## src/rtl/delay_meter_pkg.sv

```systemverilog
// Shared types and timing constants for the delay_meter measurement stage.
package delay_meter_pkg;

    typedef enum logic [2:0] {
        IDLE,
        LAUNCH,
        WAIT,
        SETTLE,
        DONE
    } delay_meter_state_e;

    // Quiet cycles after a returned edge, on top of the synchronizer depth.
    localparam int unsigned SETTLE_EXTRA = 2;

    function automatic int unsigned settle_cycles(input int unsigned sync_stages);
        return sync_stages + SETTLE_EXTRA;
    endfunction

endpackage

```

## src/rtl/delay_meter_sync_ff.sv

```systemverilog
// Flop-chain synchronizer (async_lib) with synchronous active-high reset to 0.
module sync_ff #(
    parameter int unsigned STAGES = 2
) (
    input  logic clk,
    input  logic rst,
    input  logic d,
    output logic q
);

    logic [STAGES-1:0] stage;

    always_ff @(posedge clk) begin
        if (rst) begin
            stage <= '0;
        end else begin
            stage <= {stage[STAGES-2:0], d};
        end
    end

    assign q = stage[STAGES-1];

endmodule

```

## src/rtl/delay_meter.sv

```systemverilog
// Launches transitions into an external delay line and counts clock cycles
// until each returns; reports sum and maximum over 2**RUNS_LOG2 runs.
module delay_meter
    import delay_meter_pkg::*;
#(
    parameter int unsigned CNT_W       = 16,
    parameter int unsigned TIMEOUT     = 4095,
    parameter int unsigned RUNS_LOG2   = 2,
    parameter int unsigned SYNC_STAGES = 2
) (
    input  logic                      clk,
    input  logic                      rst,
    input  logic                      start,
    output logic                      probe_out,
    input  logic                      probe_in,
    output logic                      busy,
    output logic                      done,
    output logic                      timeout,
    output logic [CNT_W+RUNS_LOG2-1:0] result_sum,
    output logic [CNT_W-1:0]          result_max
);

    localparam int unsigned       SUM_W       = CNT_W + RUNS_LOG2;
    localparam int unsigned       SETTLE_LEN  = settle_cycles(SYNC_STAGES);
    localparam logic [CNT_W-1:0]  TIMEOUT_C   = CNT_W'(TIMEOUT);
    localparam logic [CNT_W-1:0]  SETTLE_LAST = CNT_W'(SETTLE_LEN - 1);
    localparam logic [CNT_W-1:0]  CNT_ONE     = CNT_W'(1);

    delay_meter_state_e   state;
    logic                 probe_sync;
    logic                 ref_lvl;
    logic [CNT_W-1:0]     cnt;
    logic [RUNS_LOG2-1:0] run_idx;

    sync_ff #(
        .STAGES(SYNC_STAGES)
    ) u_sync (
        .clk(clk),
        .rst(rst),
        .d  (probe_in),
        .q  (probe_sync)
    );

    // cnt is shared: run length in WAIT, quiet-cycle count in SETTLE.
    always_ff @(posedge clk) begin
        if (rst) begin
            state      <= IDLE;
            probe_out  <= 1'b0;
            busy       <= 1'b0;
            done       <= 1'b0;
            timeout    <= 1'b0;
            result_sum <= '0;
            result_max <= '0;
            cnt        <= '0;
            run_idx    <= '0;
            ref_lvl    <= 1'b0;
        end else begin
            done <= 1'b0;
            unique case (state)
                IDLE: begin
                    if (start) begin
                        state      <= LAUNCH;
                        busy       <= 1'b1;
                        timeout    <= 1'b0;
                        result_sum <= '0;
                        result_max <= '0;
                        run_idx    <= '0;
                    end
                end
                LAUNCH: begin
                    probe_out <= ~probe_out;
                    ref_lvl   <= probe_sync;
                    cnt       <= '0;
                    state     <= WAIT;
                end
                WAIT: begin
                    // Comparing against the pre-launch level keeps this
                    // independent of the delay line's inversion parity.
                    if (probe_sync != ref_lvl) begin
                        result_sum <= result_sum + SUM_W'(cnt);
                        if (cnt > result_max) begin
                            result_max <= cnt;
                        end
                        cnt   <= '0;
                        state <= SETTLE;
                    end else if (cnt == TIMEOUT_C) begin
                        timeout <= 1'b1;
                        busy    <= 1'b0;
                        done    <= 1'b1;
                        state   <= DONE;
                    end else begin
                        cnt <= cnt + CNT_ONE;
                    end
                end
                SETTLE: begin
                    if (cnt == SETTLE_LAST) begin
                        if (run_idx == '1) begin
                            busy  <= 1'b0;
                            done  <= 1'b1;
                            state <= DONE;
                        end else begin
                            run_idx <= run_idx + 1'b1;
                            state   <= LAUNCH;
                        end
                    end else begin
                        cnt <= cnt + CNT_ONE;
                    end
                end
                DONE: begin
                    state <= IDLE;
                end
                default: begin
                    state <= IDLE;
                end
            endcase
        end
    end

endmodule

```

## config.mk

```make
export PLATFORM = asap7
export DESIGN_NAME = delay_meter
export DESIGN_NICKNAME = d
export VERILOG_FILES = /design/src/rtl/delay_meter_pkg.sv /design/src/rtl/delay_meter_sync_ff.sv /design/src/rtl/delay_meter.sv
export SDC_FILE = /design/constraint.sdc
export NUM_CORES = 1
export LEC_CHECK = 0
export ABC_AREA = 0
export BUFFER_PORTS_ARGS = -buffer_cell BUFx3_ASAP7_75t_R
export CAP_MARGIN = 20
export CORE_UTILIZATION = 45
export CORNER = WC
export DETAILED_ROUTE_END_ITERATION = 6
export PLACE_DENSITY = 0.71
export SLEW_MARGIN = 20
export SYNTH_ARGS = -nofsm -noshare
export SYNTH_HDL_FRONTEND = slang
export SYNTH_SLANG_ARGS = --single-unit
export TNS_END_PERCENT = 5
```

## constraint.sdc

```tcl
# times in ps, capacitances in fF
create_clock -name clk -period 1620 [get_ports clk]
set_clock_uncertainty 10 [all_clocks]
set_input_delay 324 -clock clk [delete_from_list [all_inputs] [get_ports clk]]
set_output_delay 324 -clock clk [all_outputs]
set_load 1 [all_outputs]
```

## asap7_excerpts/config.mk

```make
# From asap7/config.mk (excerpt)
# A value set with ?= is a default, which the design's own settings replace.
export DONT_USE_CELLS          = *x1p*_ASAP7* *xp*_ASAP7*
export DONT_USE_CELLS          += SDF* ICG*
export PLACE_DENSITY ?= 0.60
export MIN_ROUTING_LAYER       ?= M2
export MIN_CLK_ROUTING_LAYER   ?= M4
export MAX_ROUTING_LAYER       ?= M7
```

## asap7_excerpts/tech.lef

```lef
# From asap7/lef/asap7_tech_1x_201209.lef (excerpt)
LAYER M2
  TYPE ROUTING ;
  DIRECTION HORIZONTAL ;
  WIDTH 0.018 ;
  PITCH 0.045 0.036 ;
END M2
LAYER M3
  TYPE ROUTING ;
  DIRECTION VERTICAL ;
  PITCH 0.036 ;
  WIDTH 0.018 ;
END M3
LAYER M4
  TYPE ROUTING ;
  DIRECTION HORIZONTAL ;
  PITCH 0.048 ;
  WIDTH 0.024 ;
END M4
LAYER M5
  TYPE ROUTING ;
  DIRECTION VERTICAL ;
  PITCH 0.048 ;
  WIDTH 0.024 ;
END M5
LAYER M6
  TYPE ROUTING ;
  DIRECTION HORIZONTAL ;
  PITCH 0.064 ;
  WIDTH 0.032 ;
END M6
LAYER M7
  TYPE ROUTING ;
  DIRECTION VERTICAL ;
  PITCH 0.064 ;
  WIDTH 0.032 ;
  TYPE ROUTING ;
  DIRECTION VERTICAL ;
END M7
# From asap7/lef/asap7sc7p5t_28_R_1x_220121a.lef (excerpt)
SITE asap7sc7p5t
  CLASS CORE ;
  SIZE 0.054 BY 0.270 ;
END asap7sc7p5t
```

## asap7_excerpts/setRC.tcl

```tcl
# From asap7/setRC.tcl (excerpt)
# Resistance in kohm and capacitance in fF, per um of wire. Final timing uses extracted values instead.
set_layer_rc -layer M2 -resistance 4.62311E-02 -capacitance 1.84542E-01
set_layer_rc -layer M3 -resistance 3.63251E-02 -capacitance 1.53955E-01
set_layer_rc -layer M4 -resistance 2.03083E-02 -capacitance 1.89434E-01
set_layer_rc -layer M5 -resistance 1.93005E-02 -capacitance 1.71593E-01
set_layer_rc -layer M6 -resistance 1.18619E-02 -capacitance 1.76146E-01
set_layer_rc -layer M7 -resistance 1.25311E-02 -capacitance 1.47030E-01
set_wire_rc -signal -resistance 3.23151E-02 -capacitance 1.73323E-01
set_wire_rc -clock -resistance 5.13971E-02 -capacitance 1.44549E-01
```

## asap7_excerpts/cells.lib

```liberty
/* Parts of the Liberty data used for synthesis and timing (excerpt, values as in the source).
   Cells: for some kinds of gate, the type with the most instances after synthesis of run 1. It also
   covers part of the worst setup path after synthesis of run 1. Some of that path's arcs have their
   delay table, with only the index points near the path's slews and loads. Where several tables fit
   an arc's edges, the slowest sets its delay; tables that set no delay on this path are left out.
   Further tables are examples, with their first few index points only. Units and nominal
   conditions, the same in each file, are given once. Everything else is left out. */
/* asap7/lib/NLDM/asap7sc7p5t_AO_RVT_SS_nldm_211120.lib.gz */
library (asap7sc7p5t_AO_RVT_SS_nldm_211120) {
  delay_model : table_lookup;
  capacitive_load_unit (1,ff);
  leakage_power_unit : "1pW";
  time_unit : "1ps";
  voltage_unit : "1V";
  input_threshold_pct_fall : 50;
  input_threshold_pct_rise : 50;
  nom_temperature : 100;
  nom_voltage : 0.63;
  output_threshold_pct_fall : 50;
  output_threshold_pct_rise : 50;
  slew_lower_threshold_pct_fall : 10;
  slew_lower_threshold_pct_rise : 10;
  slew_upper_threshold_pct_fall : 90;
  slew_upper_threshold_pct_rise : 90;
  operating_conditions (PVT_0P63V_100C) {
    process : 1;
    temperature : 100;
    voltage : 0.63;
  }
  lu_table_template (delay_template_7x7_x1) {
    variable_1 : input_net_transition;
    variable_2 : total_output_net_capacitance;
  }
  cell (AOI22x1_ASAP7_75t_R) {
    area : 0.1458;
    pin (Y) {
      direction : output;
      function : "(!A1 * !B1) + (!A1 * !B2) + (!A2 * !B1) + (!A2 * !B2)";
      timing () {
        related_pin : "B1";
        timing_sense : negative_unate;
        timing_type : combinational;
        when : "(!A1 * A2 * B2)";
        cell_rise (delay_template_7x7_x1) {
          index_1 ("40, 80");
          index_2 ("0.72, 1.44");
          values ( \
            "26.8379, 31.8662", \
            "33.1966, 39.2999" \
          );
        }
      }
    }
    pin (A1) {
      direction : input;
      capacitance : 0.987656;
    }
    pin (A2) {
      direction : input;
      capacitance : 1.12209;
    }
    pin (B1) {
      direction : input;
      capacitance : 0.901128;
    }
    pin (B2) {
      direction : input;
      capacitance : 1.03835;
    }
  }
}
/* asap7/lib/NLDM/asap7sc7p5t_INVBUF_RVT_SS_nldm_220122.lib.gz */
library (asap7sc7p5t_INVBUF_RVT_SS_nldm_211120) {
  lu_table_template (delay_template_7x7_x1) {
    variable_1 : input_net_transition;
    variable_2 : total_output_net_capacitance;
  }
  cell (BUFx2_ASAP7_75t_R) {
    area : 0.0729;
    leakage_power () {
      value : 1885.9;
    }
    pin (Y) {
      direction : output;
      function : "A";
    }
    pin (A) {
      direction : input;
      capacitance : 0.5065;
    }
  }
  cell (BUFx6f_ASAP7_75t_R) {
    area : 0.1458;
    pin (Y) {
      direction : output;
      function : "A";
      timing () {
        related_pin : "A";
        timing_sense : positive_unate;
        timing_type : combinational;
        cell_fall (delay_template_7x7_x1) {
          index_1 ("20, 40");
          index_2 ("2.88, 5.76");
          values ( \
            "28.8082, 32.1925", \
            "35.6888, 39.0962" \
          );
        }
      }
    }
    pin (A) {
      direction : input;
      capacitance : 1.11924;
    }
  }
  cell (INVx1_ASAP7_75t_R) {
    area : 0.04374;
    leakage_power () {
      value : 707.158;
    }
    pin (Y) {
      direction : output;
      function : "!A";
      timing () {
        related_pin : "A";
        timing_sense : negative_unate;
        timing_type : combinational;
        cell_rise (delay_template_7x7_x1) {
          index_1 ("5, 10, 20");
          index_2 ("1.44, 2.88, 5.76");
          values ( \
            "14.6233, 23.8787, 42.3144", \
            "16.4251, 25.6911, 44.1006", \
            "20.0288, 29.3156, 47.7034" \
          );
        }
      }
    }
    pin (A) {
      direction : input;
      capacitance : 0.578766;
    }
  }
}
/* asap7/lib/NLDM/asap7sc7p5t_SEQ_RVT_SS_nldm_220123.lib */
library (asap7sc7p5t_SEQ_RVT_SS_nldm_220123) {
  lu_table_template (delay_template_7x7) {
    variable_1 : input_net_transition;
    variable_2 : total_output_net_capacitance;
  }
  power_lut_template (passive_power_template_7x1) {
    variable_1 : input_transition_time;
  }
  cell (DFFHQNx1_ASAP7_75t_R) {
    area : 0.2916;
    leakage_power () {
      value : 3148.24;
    }
    pin (QN) {
      direction : output;
      function : "IQN";
      timing () {
        related_pin : "CLK";
        timing_sense : non_unate;
        timing_type : rising_edge;
        cell_fall (delay_template_7x7) {
          index_1 ("5, 10");
          index_2 ("0.72, 1.44");
          values ( \
            "68.9433, 77.2515", \
            "70.7562, 79.0601" \
          );
        }
      }
    }
    pin (CLK) {
      direction : input;
      capacitance : 0.446638;
      internal_power () {
        when : "(!D * !QN)";
        fall_power (passive_power_template_7x1) {
          index_1 ("5, 10, 20");
          values ( \
            "0.451302, 0.449199, 0.445102" \
          );
        }
      }
    }
    pin (D) {
      direction : input;
      capacitance : 0.524726;
    }
    ff (IQN,IQNN) {
      clocked_on : "CLK";
      next_state : "!D";
    }
  }
}
/* asap7/lib/NLDM/asap7sc7p5t_SIMPLE_RVT_SS_nldm_211120.lib.gz */
library (asap7sc7p5t_SIMPLE_RVT_SS_nldm_211120) {
  lu_table_template (delay_template_7x7_x1) {
    variable_1 : input_net_transition;
    variable_2 : total_output_net_capacitance;
  }
  cell (AND3x1_ASAP7_75t_R) {
    area : 0.08748;
    leakage_power () {
      value : 1507.8;
    }
    pin (Y) {
      direction : output;
      function : "(A * B * C)";
    }
    pin (A) {
      direction : input;
      capacitance : 0.548668;
    }
    pin (B) {
      direction : input;
      capacitance : 0.511133;
    }
    pin (C) {
      direction : input;
      capacitance : 0.510343;
    }
  }
  cell (FAx1_ASAP7_75t_R) {
    area : 0.20412;
    pin (CON) {
      direction : output;
      function : "(!A * !B) + (!A * !CI) + (!B * !CI)";
      timing () {
        related_pin : "B";
        timing_sense : negative_unate;
        timing_type : combinational;
        when : "(A * !CI)";
        cell_fall (delay_template_7x7_x1) {
          index_1 ("20, 40, 80, 160");
          index_2 ("0.72, 1.44, 2.88");
          values ( \
            "27.1778, 33.797, 46.5615", \
            "33.8558, 40.5601, 53.4669", \
            "44.6751, 53.2477, 67.4254", \
            "59.0728, 70.7241, 89.9489" \
          );
        }
      }
    }
    pin (SN) {
      direction : output;
      function : "(A * B * !CI) + (A * !B * CI) + (!A * B * CI) + (!A * !B * !CI)";
    }
    pin (A) {
      direction : input;
      capacitance : 1.68142;
    }
    pin (B) {
      direction : input;
      capacitance : 1.83977;
    }
    pin (CI) {
      direction : input;
      capacitance : 1.3961;
    }
  }
  cell (OR5x1_ASAP7_75t_R) {
    area : 0.11664;
    pin (Y) {
      direction : output;
      function : "(A) + (B) + (C) + (D) + (E)";
      timing () {
        related_pin : "D";
        timing_sense : positive_unate;
        timing_type : combinational;
        cell_fall (delay_template_7x7_x1) {
          index_1 ("80, 160");
          index_2 ("0.72, 1.44, 2.88");
          values ( \
            "81.584, 88.6694, 99.8168", \
            "89.0666, 96.4455, 108.16" \
          );
        }
      }
    }
    pin (A) {
      direction : input;
      capacitance : 0.483058;
    }
    pin (B) {
      direction : input;
      capacitance : 0.434739;
    }
    pin (C) {
      direction : input;
      capacitance : 0.433194;
    }
    pin (D) {
      direction : input;
      capacitance : 0.434474;
    }
    pin (E) {
      direction : input;
      capacitance : 0.47167;
    }
  }
}
```

---- Word level (Yosys, flattened, before mapping) ----
Cells that the tools add are included.
storage, ports and cells
  register bits after elaboration ......... 62
  input port bits ......................... 4
cells by class
  add/sub/neg operators ................... 3
  magnitude comparators ................... 1
  equal/unequal tests ..................... 18
  mux-type cells .......................... 36
  bitwise gates (word level) .............. 1
  reduce and logical (&&, ||, !) cells .... 12
operators with widths
  operator                                               number
  2-to-1 mux 16 bit                                      6
  case mux 16 bit (3 select lines)                       1
  2-to-1 mux 18 bit                                      2
  case mux 18 bit (2 select lines)                       1
  case mux 16 bit (2 select lines)                       1
  adder 18 x 16 -> 18 bit                                1
  != test 2 bit, second input constant                   9
  adder 16 x 1 -> 16 bit, second input constant          1
  equality test 16 x 12 -> 1 bit, second input constant  1
  equality test 16 x 2 -> 1 bit, second input constant   1
  greater-than comparator 16 bit                         1
  2-to-1 mux 3 bit                                       5
  2-to-1 mux 1 bit                                       12
  case mux 3 bit (4 select lines)                        1
  AND reduction 4 bit                                    3
  AND reduction 3 bit                                    3
  equality test 3 x 2 -> 1 bit, second input constant    2
  2-to-1 mux 2 bit                                       3
  != test 3 bit, second input constant                   2
  AND reduction 6 bit                                    1
  nonzero test 3 bit                                     2
  case mux 1 bit (2 select lines)                        2
  case mux 2 bit (2 select lines)                        1
  nonzero test 2 bit                                     2
  other kinds (7)                                        7

---- Depth between registers and ports, before layout ----
Gate-level depths: netlist of run 1.
  word-level depth ........................ 4
  mapped depth ............................ 12
  gate-level depth less buffers ........... 9

---- Cells and area by module ----
Synthesis of run 1 repeated with hierarchy kept, for this count alone.
second synthesis, totals
  cells, all modules ...................... 555
  area, all modules ....................... 66.704 sq um
by module, submodules not included
  module       instances  cells an instance  area an instance (sq um)  seq. area each (sq um)
  delay_meter  1          549                65.785                    17.496
  sync_ff      1          6                  0.919                     0.583

---- Worst setup path before layout of run 1 ----
OpenSTA, ideal clock, no wires.
  path type ............................... register to register
  from .................................... register cnt[1]
  to ...................................... register result_sum[17]
  setup time .............................. 28.1 ps
  arrival time ............................ 556.5 ps
  setup slack ............................. 1025.4 ps
  stages on the path, launching flop included .. 11
  buffers on the path ..................... 1
  clock period less this slack ............ 594.6 ps
  cells stage by stage .................... DFFHQNx1 > BUFx6f > INVx1 > FAx1 > AOI22x1 > AO21x1 > AOI211x1 > OR5x1 > AO221x1 > XNOR2x2 > AND2x2
on the way
  longest elaborated chain between the ends .. 3
RTL lines
  what                              line                source
  start, declared                   delay_meter.sv:32   logic [CNT_W-1:0] cnt;
  start signal, assigned            delay_meter.sv:92   cnt <= cnt + CNT_ONE;
  start signal, assigned            delay_meter.sv:106  cnt <= cnt + CNT_ONE;
  adder 18 x 16 -> 18 bit           delay_meter.sv:80   result_sum <= result_sum + SUM_W'(cnt);
  2-to-1 mux 18 bit                 delay_meter.sv:79   if (probe_sync != ref_lvl) begin
  case mux 18 bit (2 select lines)  delay_meter.sv:59   unique case (state)
  end signal, assigned              delay_meter.sv:80
  end, declared                     delay_meter.sv:19   output logic [CNT_W+RUNS_LOG2-1:0] result_sum,
Every way passes these cells. The select of a mux whose other input is x is not followed.
A chain may end at the register's enable or synchronous reset.

---- Worst setup path after layout of run 1 ----
Same ends and word-level chain as after synthesis.

---- Cells and area after synthesis of run 1, for the excerpt's cell types ----
cells by type
  cell              number  area of all instances (sq um)
  INVx1             68      2.974
  DFFHQNx1          62      18.079
  BUFx2             44      3.208
  AND3x1            38      3.324
  AOI22x1           5       0.729
  BUFx6f            5       0.729
  OR5x1             3       0.350
  FAx1              1       0.204
  other types (29)  343     39.541
  all cells         569     69.138

---- Slew, load and delay along the worst setup path after synthesis of run 1 ----
OpenSTA, ideal clock, no wires.
launch
  path type ............................... register to register
  clock arrival at the launching flip-flop .. 0.0 ps
arcs
  cell      pins       transitions   slew at the input (ps)  fanout  load capacitance (fF)  cell delay (ps)
  DFFHQNx1  CLK -> QN  rise -> fall  0.0                     1       1.12                   71.7
  BUFx6f    A -> Y     fall -> fall  35.8                    7       4.72                   36.4
  INVx1     A -> Y     fall -> rise  15.8                    5       4.12                   35.7
  FAx1      B -> CON   rise -> fall  62.1                    3       2.62                   58.7
  AOI22x1   B1 -> Y    fall -> rise  73.2                    1       0.53                   30.5
  AO21x1    A2 -> Y    rise -> rise  34.6                    3       2.60                   46.3
  AOI211x1  A1 -> Y    rise -> fall  43.3                    7       4.34                   62.3
  OR5x1     D -> Y     fall -> fall  97.6                    3       1.79                   93.1
  AO221x1   B2 -> Y    fall -> fall  38.6                    1       0.77                   51.2
  XNOR2x2   B -> Y     fall -> rise  19.8                    1       0.49                   43.3
  AND2x2    B -> Y     rise -> rise  13.5                    1       0.52                   27.2
end of the path
  arrival time ............................ 556.5 ps
  data required time ...................... 1581.9 ps
  setup slack ............................. 1025.4 ps

==> results of run 1 <==
-- worst max-delay path, stage by stage, from the launching register on --
cell and delay, ps:
DFFHQNx1 118, INVx1 67, FAx1 72, AOI22x1 33, AO21x1 55, AOI211x1 81, OR5x1 102, AO221x1 55
XNOR2x2 45, AND2x2 28
-- layer usage --
metal / wire, µm / share of wire, %
M2: 551 / 39
M3: 704 / 50
M4: 102 / 7.3
M5: 41 / 2.9
M6: 0 / 0
M7: 0 / 0
-- power breakdown --
group	switching [mW]	internal [mW]	total [mW]
Clock	0.0140	0.0198	0.0339
Combinational	0.0197	0.0140	0.0347
Sequential	0.00209	0.0385	0.0407
Total	0.0359	0.0723	0.109
-- cells by family (layout without fill, tap and decap cells) --
group                    Yosys count  after routing  share of synthesized area, %
AND/OR/NAND/NOR                  183            183                          24.2
adder cells (fa/ha/maj)           10             10                          2.00
AO/OA/AOI/OAI                    157            157                          28.4
buffers and inverters            118            127                          10.1
flip-flops                        62             62                          26.1
XOR/XNOR                          39             39                          9.05
-- area by class of cell --
| type | count | area, µm² | share of cell area, % |
|---|---|---|---|
| Multi-Input combinational cell | 389 | 44.1 | 59.8 |
| Sequential cell | 62 | 18.1 | 24.5 |
| Timing Repair Buffer | 43 | 3.73 | 5.06 |
| Inverter | 68 | 2.99 | 4.05 |
| Tap cell | 90 | 2.62 | 3.56 |
| Clock buffer | 13 | 2.03 | 2.75 |
| Clock inverter | 3 | 0.219 | 0.297 |
-- how the worst max path moves through the flow --
stage | cells past startpoint | start | endpoint
after floorplan | 10 | cnt[1] | result_sum[17]
after global placement | 6 | rst | result_sum[15]
after detailed placement | 6 | rst | result_sum[15]
after CTS | 9 | cnt[1] | result_sum[17]
after global routing | 9 | cnt[1] | result_sum[17]
final | 9 | cnt[1] | result_sum[17]
-- stage by stage --
stage / hold slack (ps) / setup WS [ps] / util [%] / cell area (µm²)
2_1_floorplan: 61.7 / 1025 / - / 69.1
3_3_place_gp: 64.5 / 916 / 47.6 / 71.5
3_5_place_dp: 64.4 / 910 / 47.6 / 71.5
4_1_cts: 64.5 / 936 / 49.1 / 73.7
5_1_grt: 67.1 / 909 / 49.1 / 73.7
6_report: 64.5 / 931 / 49.1 / 73.7
-- cell usage after synthesis --
| master | instances | share of area, % |
|---|---|---|
| INVx1 | 68 | 4.3 |
| DFFHQNx1 | 62 | 26 |
| BUFx2 | 44 | 4.6 |
| AND3x1 | 38 | 4.8 |
| OA21x2 | 34 | 5.0 |
| NOR2x1 | 32 | 4.0 |
| NAND2x1 | 27 | 3.4 |
| OR3x1 | 23 | 2.9 |
| XNOR2x2 | 23 | 5.3 |
| AND2x2 | 22 | 2.8 |
| AOI211x1 | 20 | 5.1 |
| AO21x1 | 19 | 2.4 |
| OA211x2 | 16 | 2.7 |
| XOR2x2 | 16 | 3.7 |
| AND4x1 | 15 | 2.2 |
| AOI21x1 | 15 | 2.5 |
| OAI21x1 | 14 | 2.4 |
| OR2x2 | 13 | 1.6 |
| MAJx2 | 9 | 1.7 |
| AO32x1 | 8 | 1.3 |
| AO221x1 | 7 | 1.5 |
| OAI22x1 | 7 | 1.5 |
| AO22x1 | 5 | 0.95 |
| AOI22x1 | 5 | 1.1 |
| BUFx6f | 5 | 1.1 |
| OR4x1 | 5 | 0.74 |
| AND5x1 | 3 | 0.51 |
| OR5x1 | 3 | 0.51 |
| AO211x2 | 2 | 0.67 |
| AOI221x1 | 2 | 0.59 |
| AO21x2 | 1 | 0.15 |
| AO31x2 | 1 | 0.34 |
| BUFx3 | 1 | 0.13 |
| FAx1 | 1 | 0.30 |
| NAND3x1 | 1 | 0.23 |
| NOR3x2 | 1 | 0.42 |
| OA31x2 | 1 | 0.32 |
-- state kept, by name, summed over array words and instances, names as in the netlist --
name          cells
u_sync.stage      2
busy              1
state             3
run_idx           2
result_max       16
probe_out         1
done              1
timeout           1
result_sum       18
cnt              16
ref_lvl           1
==> out/qor.csv, run 1 <==
metric,value,unit
post-route-drc-count,0,
clk_pin_slew_worst_paths,33,ps
drive_gt1_share,34.6,%
cp-start-kind,flip-flop,
p_leak,1070,nW
cts.path.max_buffers,2,
core-area,150,µm²
rr_endpoint,result_sum[17],
slew_violations,0,
synthCells,569,
num_rows,45,
avgSynthCellArea,0.122,µm²
wl_per_cell,2.09,µm
firstDrtPassIters,4,
grt_pass1_wl,2.29,mm
fin_crit_sh,42.5,%
p_per_area,1480,nW/µm²
syn_to_final_growth,6.66,%
diodes,0,
yosysSeqAreaShare,26.1,%
ctsRootBufferMaster,BUFx4,
mostFrequentLayoutCells,"INVx1, DFFHQNx1, BUFx3",
avgViaCountPerCell,7.53,
hp-start,u_sync.stage[0],
place_congestion,0.534,
use_m3,17.2,%
grt_pass1_vias,4701,
r2r-start,cnt[1],
tns,0,ps
m2_usage,18.9,%
rsz0062_at_grt,false,
cp.arrival,752,ps
period_needed,689,ps
initial_core_util,46.0,%
synth_cell_types,37,
htreeDepth,3,
yosysWarnings,1,
min_path_cells,1,
numClockSinks,62,
power,109,µW
synth-seq-cells,62,
cp_max_fo,7,
fin_cells,668,
critPathKind,flip-flop to flip-flop,
routed_wirelength,1.40,mm
dp_cells,652,
grt-ovfl-total,0,
ant_nets,0,
hold_path_class,flip-flop to flip-flop,
hold_path_end,u_sync.stage[1],
drv_cap,0,
hold_viol,0,
syn_nets,574,
grt.busiest_layer,M2,
setup_violations,0,
grt_usage,8.43,%
reg2reg_depth,9,
use_m4,1.74,%
nets,578,
postCtsHoldBufs,0,
io_pins,42,
cts_buffers,9,
vdd_drop_max,0.539,mV
cts_tree,built,
vias,5029,
die_y,14.4,µm
dp_hpwl,1.02,mm
layout_commonest_cell,INVx1,
die_x,14.4,µm
syn_area,69.1,µm²
cp.required,1683,ps
clock_latency,93,ps
ff2ff_setup_slack,931,ps
port_buffers,41,
drt_iter0_drc,108,
cp-end-kind,flip-flop,
fillers,779,
tightest_slew,233,ps
grt_max_degree,40,
fmax,1450,MHz
relSlewSlack,27.2,%
cts_setup_buffers,0,
status,"complete, no violations",
post_cts_resized,0,
dieArea,207,µm²
(Power assumes the default switching activity.)
==> run 2, diff against run 1 <==
==> constraint.sdc (replaced) <==
# times in ps, capacitances in fF
create_clock -name clk -period 670 [get_ports clk]
set_clock_uncertainty 10 [all_clocks]
set_input_delay 134 -clock clk [delete_from_list [all_inputs] [get_ports clk]]
set_output_delay 134 -clock clk [all_outputs]
set_load 1 [all_outputs]
==> out/qor.csv, run 2 (same netlist as run 1, synthesis figures left out) <==
metric,value,unit,change
status,"complete, no violations",,unchanged
port_buffers,41,,unchanged
min_path_cells,2,,was 1
drt_iter0_drc,102,,was 108
htreeDepth,3,,unchanged
critPathKind,flip-flop to flip-flop,,unchanged
cts.path.max_buffers,2,,unchanged
wl_per_cell,2.07,µm,was 2.09 µm
cp.required,733,ps,was 1683 ps
fillers,766,,was 779
clock_latency,92,ps,was 93 ps
numClockSinks,62,,unchanged
r2r-start,cnt[1],,unchanged
core-area,150,µm²,unchanged
io_pins,42,,unchanged
routed_wirelength,1.41,mm,was 1.40 mm
place_ws,45.5,ps,was 910 ps
hold_ws,58.0,ps,was 64.5 ps
cp_max_fo,7,,unchanged
hold_viol,0,,unchanged
num_rows,45,,unchanged
regMostFlops,result_sum,,unchanged
ff2ff_setup_slack,44,ps,was 931 ps
dieArea,207,µm²,unchanged
relSlewSlack,36.9,%,was 27.2%
tns,0,ps,unchanged
rsz0062_at_grt,false,,unchanged
nets,593,,was 578
cts_setup_buffers,0,,unchanged
cp-end-kind,flip-flop,,unchanged
diodes,0,,unchanged
grt_max_degree,33,,was 40
vdd_drop_max,1.23,mV,was 0.539 mV
post-route-drc-count,0,,unchanged
dp_hpwl,1.07,mm,was 1.02 mm
fmax,1600,MHz,was 1450 MHz
clk_pin_slew_worst_paths,33,ps,about the same
drv_cap,0,,unchanged
die_x,14.4,µm,unchanged
p_leak,1080,nW,was 1070 nW
vias,5120,,was 5029
fin_util,49.6,%,was 49.1%
power,251,µW,was 109 µW
reg_top3,"result_sum x18, cnt x16, result_max x16",,unchanged
place_congestion,0.535,,was 0.534
avgViaCountPerCell,7.50,,was 7.53
period_needed,626,ps,was 689 ps
cp.arrival,689,ps,was 752 ps
p_per_area,3370,nW/µm²,was 1480 nW/µm²
setup_violations,0,,unchanged
hold_path_class,input pin to flip-flop,,was flip-flop to flip-flop
initial_core_util,46.0,%,unchanged
post_cts_resized,0,,unchanged
largest_register_ff_count,18,,unchanged
ant_nets,0,,unchanged
firstDrtPassIters,4,,unchanged
die_y,14.4,µm,unchanged
seqCellArea,18.1,µm²,unchanged
syn_to_final_growth,7.78,%,was 6.66%
grt-ovfl-total,0,,unchanged
cp-start-kind,flip-flop,,unchanged
rr_endpoint,result_sum[17],,unchanged
postCtsHoldBufs,0,,unchanged
grt_usage,8.39,%,was 8.43%
slew_violations,0,,unchanged
setup_slack,43.7,ps,was 931 ps
mostFrequentLayoutCells,"INVx1, DFFHQNx1, BUFx3",,unchanged
ctsRootBufferMaster,BUFx4,,unchanged
multiInputGateArea,44.1,µm²,unchanged
cts_buffers,9,,unchanged
grt_pass1_wl,2.28,mm,was 2.29 mm
cts_tree,built,,unchanged
drive_gt1_share,36.3,%,was 34.6%
layout_commonest_cell,INVx1,,unchanged
hp-start,probe_in,,was u_sync.stage[0]
grt_pass1_vias,4743,,was 4701
tightest_slew,202,ps,was 233 ps
hold_path_end,u_sync.stage[0],,was u_sync.stage[1]
fin_crit_sh,93.5,%,was 42.5%
reg2reg_depth,9,,unchanged
run 2: changes by cell type in the layout (fill, tap and decap cells not counted):
cell    delta
INVx3      -2
BUFx24     -2
BUFx2     +13
BUFx10     +2
BUFx4f     +2
BUFx3      +1
BUFx5      +1
run 2: report_power, final:
group	internal [mW]	switching [mW]
Combinational	0.0348	0.0480
Sequential	0.0931	0.00480
Clock	0.0375	0.0323
Total	0.165	0.0850
run 2: area by class of cell:
class                      count  area share, %
inverter                      68           4.01
tap                           90           3.52
multi-input combinational    389           59.1
timing repair buffer          58           6.55
clock inverter                 1         0.0978
clock buffer                  15           2.41
sequential                    62           24.3
run 2: metrics by stage:
step	instance area [µm²]	std cells
6_report	74.5	683
4_1_cts	74.5	683
2_1_floorplan	69.1	569
3_5_place_dp	72.7	667
5_1_grt	74.5	683
3_3_place_gp	72.7	667
run 2: worst max-delay path: stages, from the launching register on:
cell and delay [ps]:
DFFHQNx1 118, INVx1 65, FAx1 71, AOI22x1 33, AO21x1 53, AOI211x1 42
OR5x1 89, AO221x1 53, XNOR2x2 45, AND2x2 28
run 2: routing by layer:
layer  wire (µm)  vias up  track usage, %
M1             -     2005               -
M2           546     2807            18.7
M3           724      267            17.7
M4           105       41            1.80
M5            36        0            2.33
M6             0        0               0
M7             0        -               0
run 2: worst max-delay path by stage:
stage | startpoint | endpoint | slack [ps] | depth (start not counted)
final | cnt[1] | result_sum[17] | 44 | 9
after global routing | cnt[1] | result_sum[17] | 19 | 9
after CTS | cnt[1] | result_sum[17] | 44 | 9
after detailed placement | cnt[1] | result_sum[17] | 46 | 9
after global placement | cnt[1] | result_sum[17] | 60 | 9
after floorplan | cnt[1] | result_sum[17] | 75 | 10
==> run 3, diff against run 2 <==
--- a/config.mk
+++ b/config.mk
@@ -6,12 +6,12 @@
 export NUM_CORES = 1
 export LEC_CHECK = 0
 export ABC_AREA = 0
-export BUFFER_PORTS_ARGS = -buffer_cell BUFx3_ASAP7_75t_R
 export CAP_MARGIN = 20
 export CORE_UTILIZATION = 45
 export CORNER = WC
 export DETAILED_ROUTE_END_ITERATION = 6
-export PLACE_DENSITY = 0.71
+export DONT_BUFFER_PORTS = 1
+export PLACE_DENSITY = 0.7
 export SLEW_MARGIN = 20
 export SYNTH_ARGS = -nofsm -noshare
 export SYNTH_HDL_FRONTEND = slang
==> constraint.sdc (replaced) <==
# times in ps, capacitances in fF
create_clock -name clk -period 520 [get_ports clk]
set_clock_uncertainty 10 [all_clocks]
set_input_delay 104 -clock clk [delete_from_list [all_inputs] [get_ports clk]]
set_output_delay 104 -clock clk [all_outputs]
set_load 1 [all_outputs]
==> out/qor.csv, run 3 (same netlist as run 1, synthesis figures left out) <==
metric,value,unit,change
io_pins,42,,unchanged
power.switching,113,µW,was 85.0 µW
grt_pass1_vias,4962,,was 4743
largest_register_ff_count,18,,unchanged
combPwrFrac,36.7,%,was 33.3%
vdd_drop_max,1.55,mV,was 1.23 mV
avgViaCountPerCell,7.36,,was 7.50
ant_nets,0,,unchanged
setup_violations,1,,was 0
cp.depth,8,,was 9
p_seq_share,38.1,%,was 39.0%
firstDrtPassIters,4,,unchanged
clk_pin_slew_worst_paths,32,ps,was 33 ps
p_leak,1110,nW,was 1080 nW
grt_usage,9.09,%,was 8.39%
status,"finished, violations left",,"was complete, no violations"
drv_cap,0,,unchanged
tns,-0.0972,ps,was 0 ps
htreeDepth,3,,unchanged
cp_max_fo,4,,was 7
dieArea,207,µm²,unchanged
die_x,14.4,µm,unchanged
cp-end-kind,flip-flop,,unchanged
hold_path_class,input pin to flip-flop,,unchanged
vias,5278,,was 5120
ctsRootBufferMaster,BUFx4,,unchanged
cts_tree,built,,unchanged
syn_to_final_growth,11.2,%,was 7.78%
nets,627,,was 593
setup_slack,-0.0972,ps,was 43.7 ps
period_needed,520,ps,was 626 ps
regMostFlops,result_sum,,unchanged
crit_family,simple AND/OR/NAND/NOR gates,,was compound AO/OA/AOI/OAI gates
routed_wirelength,1.51,mm,was 1.41 mm
port_buffers,0,,was 41
rsz0062_at_grt,true,,was false
cts_buffers,9,,unchanged
p_per_area,4270,nW/µm²,was 3370 nW/µm²
diodes,0,,unchanged
critPathBufInv,1,,unchanged
wl_per_cell,2.11,µm,was 2.07 µm
power,328,µW,was 251 µW
clock_latency,91,ps,was 92 ps
layout_commonest_cell,BUFx2,,was INVx1
cp.required,583,ps,was 733 ps
crit_slowest_cell,DFFHQNx1,,unchanged
cp_cell_sequence,"BUFx6f, XOR2x2, AND4x1, AOI211x1, OR5x1, AO221x1, XNOR2x2, AND2x2",,"was INVx1, FAx1, AOI22x1, AO21x1, AOI211x1, OR5x1, AO221x1, XNOR2x2, AND2x2"
min_path_cells,2,,unchanged
drive_gt1_share,40.4,%,was 36.3%
postPlaceCellArea,74.8,µm²,was 72.7 µm²
hold_ws,17.6,ps,was 58.0 ps
cp-start-kind,flip-flop,,unchanged
grt_pass1_wl,2.44,mm,was 2.28 mm
grt_max_degree,30,,was 33
post-route-drc-count,0,,unchanged
tightest_slew,127,ps,was 202 ps
reg2reg_depth,8,,was 9
grt-ovfl-total,0,,unchanged
relSlewSlack,60.3,%,was 36.9%
pwr-share-clk,25.3,%,was 27.8%
fin_crit_sh,100,%,was 93.5%
initial_core_util,46.0,%,unchanged
num_rows,45,,unchanged
core-area,150,µm²,unchanged
numClockSinks,62,,unchanged
slew_violations,0,,unchanged
cp.arrival,583,ps,was 689 ps
critPathKind,flip-flop to flip-flop,,unchanged
internal-power,214,µW,was 165 µW
fin_area,76.9,µm²,was 74.5 µm²
mostFrequentLayoutCells,"BUFx2, INVx1, DFFHQNx1",,"was INVx1, DFFHQNx1, BUFx3"
reg_top3,"result_sum x18, cnt x16, result_max x16",,unchanged
fmax,1920,MHz,was 1600 MHz
violations,negative setup slack,,
place_congestion,0.545,,was 0.535
cts.path.max_buffers,2,,unchanged
die_y,14.4,µm,unchanged
dp_hpwl,1.17,mm,was 1.07 mm
slowest_delay,101,ps,was 118 ps
switching_share,34.4,%,was 33.8%
drt_iter0_drc,86,,was 102
hold_viol,0,,unchanged
==> run 3: final timing paths <==
| check | start | endpoint | slack [ps] |
|---|---|---|---|
| max | cnt[7] | result_sum[17] | -0.1 |
| min | rst | cnt[14] | 18 |
| max reg2reg | cnt[7] | result_sum[17] | -0.1 |
| min reg2reg | u_sync.stage[0] | u_sync.stage[1] | 62 |
==> run 3: per-layer routing <==
| metal | track usage, % | wire length, µm | share of wire, % |
|---|---|---|---|
| M2 | 19.0 | 550 | 36 |
| M3 | 19.5 | 787 | 52 |
| M4 | 2.31 | 116 | 7.7 |
| M5 | 3.08 | 59 | 3.9 |
| M6 | 0 | 0 | 0 |
| M7 | 0 | 0 | 0 |
==> run 3: power by group through the flow <==
stage	logic (mW)	registers, mW	clock network, mW
floorplan	0.104	0.129	0
global placement	0.117	0.129	0
detailed placement	0.119	0.129	0
CTS	0.120	0.125	0.0839
global route	0.126	0.125	0.0883
finish	0.120	0.125	0.0830
==> run 3: through the flow <==
stage          instances  util, %  worst slack [ps]
2_1_floorplan        569        -             -48.6
3_3_place_gp         696     49.8              3.48
3_5_place_dp         696     49.8             -5.71
4_1_cts              714     51.0              3.27
5_1_grt              717     51.2             -14.7
6_report             717     51.2           -0.0972
==> run 3: layout make-up <==
type                       count  area, µm²
clock buffer                  14       1.55
clock inverter                 2      0.146
fill                         787       73.3
inverter                      68       3.02
multi-input combinational    389       44.1
sequential                    62       18.1
tap                           90       2.62
timing repair buffer          92       7.35
==> run 3: worst register-to-register path: cells and delay by family, from the launching register on <==
family / cells / stage delay [ps]
compound gates: 2 / 88
xor+xnor: 2 / 104
buf+inv: 1 / 41
flops: 1 / 101
simple gates: 3 / 159
==> run 3: what timing repair did <==
action | in CTS | in global routing
cloned | 0 | 0
hold buffers | 1 | 1
endpoints found under the hold margin | 9 | 1
setup buffers | 1 | 2
gates resized for setup | 1 | 6
setup endpoints to repair | 6 | 19
pin swaps | 2 | 11
